--- src/rtl/inst_fetch.sv ---
// Instruction fetch unit: owns the fetch PC, issues one 32-bit read at a time
// to the memory controller and pushes each returned word into the instruction queue.
module inst_fetch #(
  parameter int                    ADDR_WIDTH = 32,
  parameter int                    INST_WIDTH = 32,
  parameter logic [ADDR_WIDTH-1:0] RESET_PC   = '0,
  parameter logic [INST_WIDTH-1:0] NOP_INST   = INST_WIDTH'(32'h00000013)
) (
  input  logic                  clk_in,
  input  logic                  rst_in,
  input  logic                  rdy_in,
  input  logic                  instqueue_if_full_in,
  output logic                  if_instqueue_en_out,
  output logic [INST_WIDTH-1:0] if_instqueue_inst_out,
  output logic [ADDR_WIDTH-1:0] if_instqueue_pc_out,
  output logic                  if_mc_en_out,
  output logic [ADDR_WIDTH-1:0] if_mc_addr_out,
  input  logic                  mc_if_rdy_in,
  input  logic [INST_WIDTH-1:0] mc_if_inst_in,
  input  logic                  rob_if_rst_in,
  input  logic [ADDR_WIDTH-1:0] rob_if_pc_in,
  input  logic                  bp_if_rst_in,
  input  logic [ADDR_WIDTH-1:0] bp_if_pc_in
);

  typedef enum logic [1:0] {IDLE, WAIT, DROP} state_t;

  state_t                state, state_nx;
  logic [ADDR_WIDTH-1:0] pc, pc_nx;
  logic                  mc_en_nx;
  logic [ADDR_WIDTH-1:0] mc_addr_nx;
  logic                  push_nx;
  logic [INST_WIDTH-1:0] inst_nx;
  logic [ADDR_WIDTH-1:0] push_pc_nx;

  logic                  redir;
  logic [ADDR_WIDTH-1:0] target;

  assign redir  = rob_if_rst_in | bp_if_rst_in;
  assign target = rob_if_rst_in ? rob_if_pc_in : bp_if_pc_in;

  always_comb begin
    state_nx   = state;
    pc_nx      = pc;
    mc_en_nx   = if_mc_en_out;
    mc_addr_nx = if_mc_addr_out;
    push_nx    = 1'b0;
    inst_nx    = if_instqueue_inst_out;
    push_pc_nx = if_instqueue_pc_out;
    case (state)
      IDLE: begin
        if (redir) begin
          pc_nx = target;
        end else if (!instqueue_if_full_in) begin
          mc_en_nx   = 1'b1;
          mc_addr_nx = pc;
          state_nx   = WAIT;
        end
      end
      WAIT: begin
        if (mc_if_rdy_in) begin
          mc_en_nx = 1'b0;
          state_nx = IDLE;
          if (redir) begin
            pc_nx = target;
          end else begin
            push_nx    = 1'b1;
            inst_nx    = mc_if_inst_in;
            push_pc_nx = pc;
            pc_nx      = pc + ADDR_WIDTH'(4);
          end
        end else if (redir) begin
          // Keep the request up: the controller must finish this read before we move on.
          pc_nx    = target;
          state_nx = DROP;
        end
      end
      DROP: begin
        if (redir) pc_nx = target;
        if (mc_if_rdy_in) begin
          mc_en_nx = 1'b0;
          state_nx = IDLE;
        end
      end
      default: state_nx = IDLE;
    endcase
  end

  always_ff @(posedge clk_in or negedge rst_in) begin
    if (!rst_in) begin
      state                 <= IDLE;
      pc                    <= RESET_PC;
      if_mc_en_out          <= 1'b0;
      if_mc_addr_out        <= '0;
      if_instqueue_en_out   <= 1'b0;
      if_instqueue_inst_out <= NOP_INST;
      if_instqueue_pc_out   <= '0;
    end else if (rdy_in) begin
      state                 <= state_nx;
      pc                    <= pc_nx;
      if_mc_en_out          <= mc_en_nx;
      if_mc_addr_out        <= mc_addr_nx;
      if_instqueue_en_out   <= push_nx;
      if_instqueue_inst_out <= inst_nx;
      if_instqueue_pc_out   <= push_pc_nx;
    end
  end

endmodule

--- config.mk ---
export PLATFORM = asap7
export DESIGN_NAME = inst_fetch
export DESIGN_NICKNAME = d
export VERILOG_FILES = /design/src/rtl/inst_fetch.sv
export SDC_FILE = /design/constraint.sdc
export NUM_CORES = 1
export LEC_CHECK = 0
export BUFFER_PORTS_ARGS = -buffer_cell BUFx2_ASAP7_75t_R
export CAP_MARGIN = 30
export CORE_MARGIN = 1
export CORE_UTILIZATION = 55
export CORNER = BC
export DETAILED_ROUTE_END_ITERATION = 6
export GPL_ROUTABILITY_DRIVEN = 0
export PLACE_DENSITY = 0.9
export RECOVER_POWER = 100
export SKIP_LAST_GASP = 1
export SLEW_MARGIN = 20
export SYNTH_ARGS = -nofsm -noshare
export SYNTH_HDL_FRONTEND = slang
export SYNTH_SLANG_ARGS = --single-unit
--- constraint.sdc ---
# times in ps, capacitances in fF
create_clock -name clk_in -period 310 [get_ports clk_in]
set_clock_uncertainty 20 [all_clocks]
set_input_delay 46.5 -clock clk_in [delete_from_list [all_inputs] [get_ports clk_in]]
set_output_delay 46.5 -clock clk_in [all_outputs]
set_load 2 [all_outputs]
# Yosys cells after proc, flatten, opt, wreduce, memory -nomap -nowiden
# Cells that the tools add are included.
# op_classes
n_bitwise	3
add_sub_neg	1
muxes	18
n_reduce_logical	10
n_eq_ne	7
# ops
cell	count
two-way mux 32 bit	4
case mux 32 bit (2 select lines)	1
adder 32 x 3 -> 32 bit, second input constant	1
two-way mux 2 bit	5
AND reduction 5 bit	2
AND reduction 4 bit	2
two-way mux 1 bit	6
inequality test 2 bit, second input constant	3
case mux 2 bit (3 select lines)	1
nonzero test 2 bit	2
OR reduction 2 bit	2
inequality test 3 bit, second input constant	1
== test 2 x 1 -> 1 bit, second input constant	1
== test 2 bit, second input constant	1
logical NOT 2 bit	1
inequality test 2 x 1 -> 1 bit, second input constant	1
inverter 1 bit	2
case mux 1 bit (2 select lines)	1
AND reduction 2 bit	1
bitwise OR 1 bit	1
# totals
output_inout_bits	98
word_cells	46
in_bits	103
regBits	132

# Depth between registers and ports, before layout
# Gate-level depths: netlist of the first run.
# depth
depth_word	4
mapped_depth	8
mapped_depth_nobuf	5

# Worst setup path before layout of the first run
# No wires, ideal clock.
# synth_path
kind	register to register
from	reg pc[4]
to	reg pc[10]
arrival_time_ps	213.5
setup_ps	15.7
path_stages_with_launch	7
required_time_ps	274.3
setup_slack_ps	60.8
path_cell_list	DFFASRHQNx1 -> OR4x1 -> OR4x1 -> BUFx6f -> OR5x1 -> OA21x2 -> OAI22x1
# synth_via
elab_chain_len	4
# synth_lines
item	line	rtl
start, declared	29	logic [ADDR_WIDTH-1:0] pc, pc_nx;
start signal, assigned	100	pc <= pc_nx;
adder 32 x 3 -> 32 bit	70	pc_nx = pc + ADDR_WIDTH'(4);
two-way mux 32 bit	64	if (redir) begin
two-way mux 32 bit	61	if (mc_if_rdy_in) begin
case mux 32 bit (2 select lines)	50	case (state)
# No other way between the ends.
# A chain may end at the register's enable or synchronous reset.

# Worst setup path after layout of the first run
# layout_path
from	reg state[0]
to	reg if_instqueue_pc_out[28]
# layout_via
elab_chain_len	2
# layout_lines
item	line	rtl
start, declared	28	state_t state, state_nx;
start signal, assigned	99	state <= state_nx;
== test 2 x 1 -> 1 bit	50	
AND reduction 4 bit (no line)	--	
end signal, assigned	105	if_instqueue_pc_out <= push_pc_nx;
end, declared	15	output logic [ADDR_WIDTH-1:0] if_instqueue_pc_out,
# No other way between the ends.

==> results of run 1 <==
synthesized netlist by cell type:
| library cell | number | area, um^2 |
|---|---|---|
| AND2x2 | 37 | 3.237 |
| AND3x1 | 16 | 1.400 |
| AND4x1 | 4 | 0.4082 |
| AND5x1 | 1 | 0.1166 |
| AO211x2 | 2 | 0.4666 |
| AO21x1 | 66 | 5.774 |
| AO221x1 | 3 | 0.4374 |
| AO222x2 | 4 | 0.6998 |
| AO22x1 | 13 | 1.706 |
| AO22x2 | 2 | 0.2916 |
| AO32x1 | 2 | 0.2333 |
| AOI211x1 | 2 | 0.3499 |
| AOI21x1 | 8 | 0.9331 |
| AOI221x1 | 4 | 0.8165 |
| AOI22x1 | 20 | 2.916 |
| BUFx2 | 53 | 3.864 |
| BUFx3 | 4 | 0.3499 |
| BUFx6f | 3 | 0.4374 |
| DFFASRHQNx1 | 132 | 50.04 |
| INVx1 | 131 | 5.730 |
| NAND2x1 | 76 | 6.648 |
| NOR2x1 | 13 | 1.137 |
| NOR3x1 | 5 | 0.8019 |
| OA211x2 | 11 | 1.283 |
| OA21x2 | 69 | 7.042 |
| OA31x2 | 1 | 0.2187 |
| OAI21x1 | 8 | 0.9331 |
| OAI22x1 | 3 | 0.4374 |
| OR2x2 | 5 | 0.4374 |
| OR3x1 | 15 | 1.312 |
| OR4x1 | 24 | 2.449 |
| OR4x2 | 1 | 0.1166 |
| OR5x1 | 9 | 1.050 |
| TIEHIx1 | 1 | 0.04374 |
| XNOR2x2 | 1 | 0.1604 |
report_power, final:
| group | internal [W] | total [W] | switching, W |
|---|---|---|---|
| clock | 0.000367 | 0.000659 | 0.000292 |
| sequential | 0.000726 | 0.000831 | 0.000106 |
| combinational | 0.000346 | 0.000685 | 0.000338 |
| total | 0.00144 | 0.00218 | 0.000736 |
state kept, by name, summed over array words and instances, names as in the netlist:
register,flops
if_instqueue_en_out,1
if_instqueue_inst_out,32
pc,32
state,2
if_instqueue_pc_out,32
if_mc_addr_out,32
if_mc_en_out,1
per-layer routing:
layer / vias to the layer above / GRT usage
M1: 3236 / -
M2: 4735 / 0.2762
M3: 796 / 0.2598
M4: 124 / 0.04500
M5: 0 / 0.04114
M6: 0 / 0
M7: - / 0
worst paths after layout:
check / startpoint / end / slack, ps
hold / removal: mc_if_inst_in[15] / if_instqueue_inst_out[15]$_DFFE_PN0P_ / 2
max in group asynchronous: rst_in / if_mc_addr_out[11]$_DFFE_PN0P_ / 177
min in group asynchronous: rst_in / if_instqueue_inst_out[0]$_DFFE_PN1P_ / 14
hold reg to reg: pc[0]$_DFFE_PN0P_ / pc[0]$_DFFE_PN0P_ / 26
setup reg to reg: state[0]$_DFFE_PN0P_ / if_instqueue_pc_out[28]$_DFFE_PN0P_ / 21
setup / recovery: state[0]$_DFFE_PN0P_ / if_instqueue_pc_out[28]$_DFFE_PN0P_ / 21
area by class of cell:
class	count	area (um^2)	area share
Tap cell	100	2.916	0.02094
Clock buffer	19	3.776	0.02711
Inverter	131	5.730	0.04114
Timing Repair Buffer	348	25.66	0.1842
Clock inverter	13	1.589	0.01141
Sequential cell	132	50.04	0.3593
Multi-Input combinational cell	425	43.80	0.3145
Tie cell	132	5.774	0.04145
cell usage in the layout (no fill, tap or decap), drive strengths merged, types with 5 or more instances in the layout:
| master | netlist | routed |
|---|---|---|
| NAND2 | 76 | 76 |
| AOI22 | 20 | 20 |
| BUF | 60 | 367 |
| AOI21 | 8 | 8 |
| OR4 | 25 | 25 |
| INV | 131 | 142 |
| OR5 | 9 | 9 |
| OA21 | 69 | 69 |
| AO22 | 15 | 15 |
| OA211 | 11 | 11 |
| AND3 | 16 | 16 |
| OR2 | 5 | 5 |
| OR3 | 15 | 15 |
| OAI21 | 8 | 8 |
| TIEHI | 1 | 132 |
| AND2 | 37 | 37 |
| AO21 | 66 | 66 |
| DFFASRHQN | 132 | 132 |
| NOR3 | 5 | 5 |
| NOR2 | 13 | 13 |
metrics by stage:
step | power [W] | util
floorplan | 0.001255 | -
global placement | 0.001468 | 0.6740
detailed placement | 0.001477 | 0.6740
CTS | 0.002167 | 0.7471
global route | 0.002235 | 0.7522
finish | 0.002175 | 0.7522
worst reg2reg max path, delay by kind of cell, from the launching register on:
kind / cells / stage delay, ps
and+or+nand+nor: 2 / 95
buffers and inverters: 2 / 66
DFF: 1 / 57
AOI/OAI and AO/OA: 1 / 36
cells by family after synthesis:
kind of cell / Yosys count
XOR/XNOR: 1
other: 1
buffers and inverters: 191
AO/OA/AOI/OAI: 218
AND/OR/NAND/NOR: 206
flip-flops: 132
==> impl_metrics.env, run 1 <==
export IMPL_synth_area_um2=104.3
export IMPL_vias_per_cell=6.839
export IMPL_synth_seq_cells=132
export IMPL_fin_cells=1300
export IMPL_power_density_nw_per_um2=15620
export IMPL_numCtsBuffers=17
export IMPL_worstRegToRegCells=5
export IMPL_synth_adder_area_share=0
export IMPL_worst_pin_slew_ps=128.9
export IMPL_synth_warnings=1
export IMPL_ctsResizeCount=0
export IMPL_critical_path_depth=5
export IMPL_synth_compound_area_frac=0.2353
export IMPL_arrival_ps=315
export IMPL_grt_max_degree=40
export IMPL_path_delay_family="simple AND/OR/NAND/NOR gates"
export IMPL_crit_buf_inv=2
export IMPL_path_class="register to register"
export IMPL_dp_cells=1140
export IMPL_syn_inst=749
export IMPL_io_buffers=200
export IMPL_whs_path_depth=4
export IMPL_worst_path_max_fanout=26
export IMPL_insertedDiodeCount=0
export IMPL_routed_wl_um=2658
export IMPL_overflow=0
export IMPL_critPathLaunchType="register"
export IMPL_clock_sinks=132
export IMPL_clkLatencyLatePin_ps=62
export IMPL_clkSlewWorstSetupHoldPaths_ps=12
export IMPL_placementRows=50
export IMPL_post_route_drc_count=0
export IMPL_setup_viol=0
export IMPL_crit_chain="INVx1 > AND3x1 > AND3x1 > BUFx3 > OA21x2"
export IMPL_syn_area_per_cell_um2=0.1392
export IMPL_min_period_ps=288.5
export IMPL_synthSimpleGateAreaFrac=0.1833
export IMPL_worstSetupEndpointType="register"
export IMPL_hold_class="primary input to register"
export IMPL_routed_wl_m4_um=409
export IMPL_layout_nets=1290
export IMPL_maxCapViolations=0
export IMPL_detail_route_antenna_nets=0
export IMPL_cp_slowest_cell="DFFASRHQNx1"
export IMPL_ys_seq_area_frac=0.4799
export IMPL_relSlewSlack=0.5972
export IMPL_max_stage_delay_ps=57
export IMPL_h_tree_depth=4
export IMPL_fillers=842
export IMPL_timing_fmax_mhz=3466
export IMPL_die_h_um=15.77
export IMPL_grtUsageTotal=0.1267
export IMPL_peakVddDrop_v=0.005820
export IMPL_hold_slack_ps=1.630
export IMPL_firstDrtPassIters=4
export IMPL_wl_per_cell_um=2.045
export IMPL_crit_top_cell="AND3x1"
export IMPL_clk_path_buf_depth=2
export IMPL_hpwlAfterDp_um=1828
export IMPL_grt_pass1_wl_um=4036
export IMPL_highest_layer="M5"
export IMPL_die_area_um2=248.7
export IMPL_cts_root_buf="BUFx4"
export IMPL_report_final_slew_viol_count=0
export IMPL_pre_cts_ws_ps=41.94
export IMPL_drtIter0Drc=196
export IMPL_grt_setup_unrepaired="no"
export IMPL_num_io_pins=201
export IMPL_first_global_vias=8192
export IMPL_worst_ep_required_time_ps=337
export IMPL_synth_cell_types=35
export IMPL_place_area_um2=124.8
export IMPL_syn2layout_area_growth_pct=33.57
export IMPL_drive_gt1_frac=0.4267
export IMPL_fin_setup_tns_ps=0
export IMPL_start_util=0.5631
export IMPL_die_w_um=15.77
export IMPL_outcome="completed"
export IMPL_leakage_nw=67.27
export IMPL_fp_coreArea_um2=185.2
export IMPL_cts_setup_buffers=0
export IMPL_cts_tree="built"
export IMPL_ctsHoldBuffers=112
export IMPL_synth_comb_area_leader="compound AO/OA/AOI/OAI gates"
export IMPL_design_area_um2=139.3
export IMPL_min_period_over_period=0.9308
export IMPL_finalHoldViolCount=0
export IMPL_postLayoutSetupSlackWorst_ps=21.45
export IMPL_m2Wirelength_um=804
export IMPL_synth_xor_xnor_area_share=0.001538
export IMPL_m3_length_um=1316
export IMPL_dr_total_vias=8891
No activity file was read; power rests on OpenSTA's default activity.
==> run 2: changes to the inputs <==
Settings changed: CORE_MARGIN 1 to default, RECOVER_POWER 100 to default.
==> run 2 against run 1 <==
Against the previous run: hold slack got worse by 0.39 ps; critical path depth unchanged; critical path type unchanged; highest routed layer unchanged; global-route usage stayed put; first-iteration DRC count decreased by 11%.
==> impl_metrics.env, run 2 (synthesis gave the netlist of run 1 again) <==
export IMPL_outcome="completed"
export IMPL_numCtsBuffers=17
export IMPL_worstRegToRegCells=5
export IMPL_vias_per_cell=6.855
export IMPL_worstSetupEndpointType="register"
export IMPL_grtUsageTotal=0.1267
export IMPL_fillers=836
export IMPL_drtIter0Drc=174
export IMPL_postLayoutSetupSlackWorst_ps=32.92
export IMPL_first_global_vias=8192
export IMPL_h_tree_depth=4
export IMPL_r2r_end="if_instqueue_pc_out[28]$_DFFE_PN0P_"
export IMPL_num_io_pins=201
export IMPL_overflow=0
export IMPL_final_common_cell="BUFx2"
export IMPL_die_area_um2=248.7
export IMPL_grtUsagem3=0.2598
export IMPL_m2Wirelength_um=804
export IMPL_cts_tree="built"
export IMPL_cts_root_buf="BUFx4"
export IMPL_power_w=0.002177
export IMPL_worst_ep_required_time_ps=337
export IMPL_r2r_start="state[0]$_DFFE_PN0P_"
export IMPL_whs_endpoint="if_instqueue_inst_out[15]$_DFFE_PN0P_"
export IMPL_arrival_ps=304
export IMPL_worst_pin_slew_ps=124.0
export IMPL_power_density_nw_per_um2=15600
export IMPL_most_common_layout_cells="BUFx2, DFFASRHQNx1, TIEHIx1"
export IMPL_peakVddDrop_v=0.005830
export IMPL_m3_length_um=1315
export IMPL_hold_slack_ps=1.236
export IMPL_post_route_drc_count=0
export IMPL_syn2layout_area_growth_pct=33.78
export IMPL_routed_wl_m4_um=407
export IMPL_detail_route_antenna_nets=0
export IMPL_grt_max_degree=40
export IMPL_firstDrtPassIters=4
export IMPL_routed_wl_um=2662
export IMPL_critPathLaunchType="register"
export IMPL_clkSlewWorstSetupHoldPaths_ps=12
export IMPL_worst_path_max_fanout=26
export IMPL_m4_usage=0.04500
export IMPL_pre_cts_ws_ps=41.94
export IMPL_whs_path_depth=4
export IMPL_hpwlAfterDp_um=1828
export IMPL_path_class="register to register"
export IMPL_maxCapViolations=0
export IMPL_die_h_um=15.77
export IMPL_setup_viol=0
export IMPL_min_from="mc_if_inst_in[15]"
export IMPL_finalHoldViolCount=0
export IMPL_layout_nets=1290
export IMPL_leakage_nw=67.64
export IMPL_reg2reg_slack_ps=33
export IMPL_grt_use_m2=0.2762
export IMPL_wl_per_cell_um=2.048
export IMPL_hold_class="primary input to register"
export IMPL_die_w_um=15.77
export IMPL_grt_setup_unrepaired="no"
export IMPL_relSlewSlack=0.6125
export IMPL_fin_setup_tns_ps=0
export IMPL_clock_sinks=132
export IMPL_clk_path_buf_depth=2
export IMPL_clkLatencyLatePin_ps=62
export IMPL_min_period_over_period=0.8938
export IMPL_report_final_slew_viol_count=0
export IMPL_dr_total_vias=8912
export IMPL_drive_gt1_frac=0.4283
export IMPL_top_usage_layer="M2"
export IMPL_min_period_ps=277.1
export IMPL_insertedDiodeCount=0
export IMPL_grt_pass1_wl_um=4036
export IMPL_timing_fmax_mhz=3609
export IMPL_fp_coreArea_um2=185.2
export IMPL_placementRows=50
export IMPL_start_util=0.5631
export IMPL_io_buffers=200
-- run 2: changes by cell type in the layout (fill, tap and decap cells not counted) --
| cell | change |
|---|---|
| BUFx2 | -9 |
| BUFx3 | +8 |
| AND3x1 | -1 |
| AND3x2 | +1 |
| BUFx6f | +1 |
| OR4x1 | -1 |
| OR4x2 | +1 |
-- run 2: layout make-up --
class,instances,area (um^2),area share
Clock buffer,19,3.776,0.02707
Clock inverter,13,1.589,0.01139
Inverter,131,5.730,0.04107
Multi-Input combinational cell,425,43.83,0.3142
Sequential cell,132,50.04,0.3587
Tap cell,100,2.916,0.02090
Tie cell,132,5.774,0.04139
Timing Repair Buffer,348,25.85,0.1853
-- run 2: report_power, final --
part           total (W)  internal [W]  switching, W
clock network   0.000659      0.000367      0.000292
logic           0.000686      0.000347      0.000339
registers       0.000831      0.000725      0.000106
total            0.00218       0.00144      0.000737
-- run 2: worst max-delay path, cell delays in order (launching register included) --
cell and delay [ps]:
DFFASRHQNx1 57, INVx1 25, AND3x1 45, AND3x2 41, BUFx3 36, OA21x2 25
-- run 2: through the flow --
stage	std cells	util	area [um^2]
4_1_cts	1284	0.7471	138.3
5_1_grt	1300	0.7534	139.5
3_5_place_dp	1140	0.6740	124.8
2_1_floorplan	880	-	110.0
3_3_place_gp	1140	0.6740	124.8
6_report	1300	0.7534	139.5
-- run 2: worst max-delay path by stage --
stage	start	to	slack, ps	cells after the start
after floorplan	pc[4]$_DFFE_PN0P_	pc[10]$_DFFE_PN0P_	61	6
after global placement	pc[4]$_DFFE_PN0P_	pc[12]$_DFFE_PN0P_	43	5
after detailed placement	pc[4]$_DFFE_PN0P_	pc[12]$_DFFE_PN0P_	42	5
after CTS	pc[4]$_DFFE_PN0P_	pc[12]$_DFFE_PN0P_	37	5
after global routing	state[0]$_DFFE_PN0P_	if_instqueue_inst_out[24]$_DFFE_PN0P_	29	6
final	state[0]$_DFFE_PN0P_	if_instqueue_pc_out[28]$_DFFE_PN0P_	33	5
-- run 2: per-layer routing --
layer,share of wire,vias to the layer above
M7,0,-
M6,0,0
M4,0.15,134
M1,-,3236
M5,0.051,0
M3,0.49,803
M2,0.30,4739
-- run 2: what timing repair did --
item                                   4_1_cts  5_1_grt
resized for setup                            0        0
hold buffers                               112       16
setup buffers                                0        0
endpoints found under the hold margin       98       16
==> run 3: changes to the inputs <==
Settings changed: CORE_UTILIZATION 55 to 56, CTS_BUF_LIST from default to BUFx4_ASAP7_75t_R BUFx8_ASAP7_75t_R, PLACE_DENSITY 0.9 to 0.92.
==> run 3 against run 2 <==
Against the previous run: critical path depth unchanged; critical path type unchanged; hold slack improved by 1.5 ps; clock power decreased by 14%; die area decreased by 1.6%; power decreased by 5.0%; first-iteration DRC count increased by 38%; largest cell class unchanged; worst setup slack about the same; global-route usage about the same; combinational power decreased by 1%; fmax about the same.
==> impl_metrics.env, run 3 (synthesis gave the netlist of run 1 again) <==
export IMPL_outcome="completed"
export IMPL_setup_viol=0
export IMPL_arrival_ps=308
export IMPL_finalHoldViolCount=0
export IMPL_worst_pin_slew_ps=119.8
export IMPL_num_io_pins=201
export IMPL_pwr_share_comb=0.327
export IMPL_wl_per_cell_um=1.992
export IMPL_final_common_cell="BUFx2"
export IMPL_r2r_start="pc[4]$_DFFE_PN0P_"
export IMPL_relSlewSlack=0.6257
export IMPL_first_global_vias=8170
export IMPL_pre_cts_ws_ps=33.07
export IMPL_report_final_slew_viol_count=0
export IMPL_clkSlewWorstSetupHoldPaths_ps=14
export IMPL_peakVddDrop_v=0.005441
export IMPL_start_util=0.5676
export IMPL_cts_setup_buffers=0
export IMPL_post_route_drc_count=0
export IMPL_routed_wl_um=2530
export IMPL_postLayoutSetupSlackWorst_ps=32.90
export IMPL_die_w_um=15.65
export IMPL_final_core_util=0.7440
export IMPL_die_area_um2=244.8
export IMPL_h_tree_depth=4
export IMPL_switching_power_w=0.0007178
export IMPL_worst_ep_required_time_ps=341
export IMPL_firstDrtPassIters=4
export IMPL_p_clk_frac=0.273
export IMPL_hold_class="primary input to register"
export IMPL_insertedDiodeCount=0
export IMPL_maxCapViolations=0
export IMPL_clk_path_buf_depth=2
export IMPL_crit_buf_inv=0
export IMPL_routed_wl_m4_um=365
export IMPL_drtIter0Drc=240
export IMPL_cts_root_buf="BUFx4"
export IMPL_clock_sinks=132
export IMPL_numCtsBuffers=17
export IMPL_path_class="register to register"
export IMPL_fin_setup_tns_ps=0
export IMPL_worstSetupStartpoint="pc[4]$_DFFE_PN0P_"
export IMPL_p_sw_frac=0.3469
export IMPL_ctsHoldBuffers=93
export IMPL_drive_gt1_frac=0.4137
export IMPL_cts_tree="built"
export IMPL_max_stage_delay_ps=57
export IMPL_timing_fmax_mhz=3609
export IMPL_min_from="rob_if_pc_in[29]"
export IMPL_io_buffers=200
export IMPL_clkLatencyLatePin_ps=58
export IMPL_path_delay_family="simple AND/OR/NAND/NOR gates"
export IMPL_min_period_over_period=0.8939
export IMPL_die_h_um=15.65
export IMPL_critPathLaunchType="register"
export IMPL_m3_length_um=1239
export IMPL_grt_max_degree=54
export IMPL_m2Wirelength_um=825
export IMPL_leakage_nw=65.37
export IMPL_detail_route_antenna_nets=0
export IMPL_most_common_layout_cells="BUFx2, DFFASRHQNx1, TIEHIx1"
export IMPL_ctsResizeCount=0
export IMPL_syn2layout_area_growth_pct=31.07
export IMPL_fp_coreArea_um2=183.7
export IMPL_grtUsageTotal=0.1264
export IMPL_crit_top_cell="OR4x1"
export IMPL_worst_path_max_fanout=13
export IMPL_p_int_w=0.001351
export IMPL_vias_per_cell=6.832
export IMPL_hpwlAfterDp_um=1816
export IMPL_power_density_nw_per_um2=15140
export IMPL_cp_slowest_cell="OR4x1"
export IMPL_crit_chain="OR4x1 > OR4x1 > OR5x1 > OA211x2 > AO221x1"
export IMPL_placementRows=50
export IMPL_dr_total_vias=8677
export IMPL_worstSetupEndpointType="register"
export IMPL_grt_setup_unrepaired="no"
export IMPL_layout_nets=1260
export IMPL_grt_pass1_wl_um=3993
export IMPL_overflow=0
export IMPL_seqPwrFrac=0.400
export IMPL_min_period_ps=277.1
==> run 3: cell type report <==
| type | instances | area, um^2 |
|---|---|---|
| clock buffers | 19 | 3.106 |
| clock inverters | 13 | 1.633 |
| fillers | 868 | 47.04 |
| inverters | 131 | 5.730 |
| multi-input cells | 425 | 43.83 |
| flip-flops and latches | 132 | 50.04 |
| well taps | 100 | 2.916 |
| tie cells | 132 | 5.774 |
| repair buffers | 318 | 23.65 |
==> run 3: metal layers <==
| metal | vias up | share of wire | GRT usage |
|---|---|---|---|
| M1 | 3176 | - | - |
| M2 | 4613 | 0.33 | 0.2837 |
| M3 | 773 | 0.49 | 0.2558 |
| M4 | 115 | 0.14 | 0.04540 |
| M5 | 0 | 0.040 | 0.03649 |
| M6 | 0 | 0 | 0 |
| M7 | - | 0 | 0 |
==> run 3: final timing paths <==
| kind | endpoint | slack [ps] | depth (start not counted) |
|---|---|---|---|
| min | pc[29]$_DFFE_PN0P_ | 3 | 4 |
| max reg2reg | pc[12]$_DFFE_PN0P_ | 33 | 5 |
| max | pc[12]$_DFFE_PN0P_ | 33 | 5 |
| min reg2reg | pc[1]$_DFFE_PN0P_ | 25 | 1 |
| max in group asynchronous | if_instqueue_inst_out[2]$_DFFE_PN0P_ | 194 | 6 |
| min in group asynchronous | if_instqueue_inst_out[0]$_DFFE_PN1P_ | 14 | 5 |
==> run 3: metrics by stage <==
step	total power, W	std cells	area (um^2)	hold WS, ps
after floorplan	0.001255	880	110.0	0.7083
after global placement	0.001468	1139	124.7	25.23
after detailed placement	0.001477	1139	124.7	25.08
after CTS	0.002068	1264	136.2	0.004767
after global routing	0.002129	1270	136.7	0.08218
final	0.002069	1270	136.7	2.752
==> run 3: worst register-to-register path: cells and delay by family, from the launching register on <==
kind	cells	stage delay [ps]
and+or+nand+nor	3	147
DFF	1	56
AOI/OAI and AO/OA	2	47
==> run 3: power groups by stage <==
stage                     sequential [W]  clock (W)  combinational [W]
after floorplan                 0.000805          0           0.000450
after global placement          0.000835          0           0.000633
after detailed placement        0.000837          0           0.000640
after CTS                       0.000826   0.000568           0.000673
after global routing            0.000834   0.000587           0.000708
final                           0.000827   0.000565           0.000677
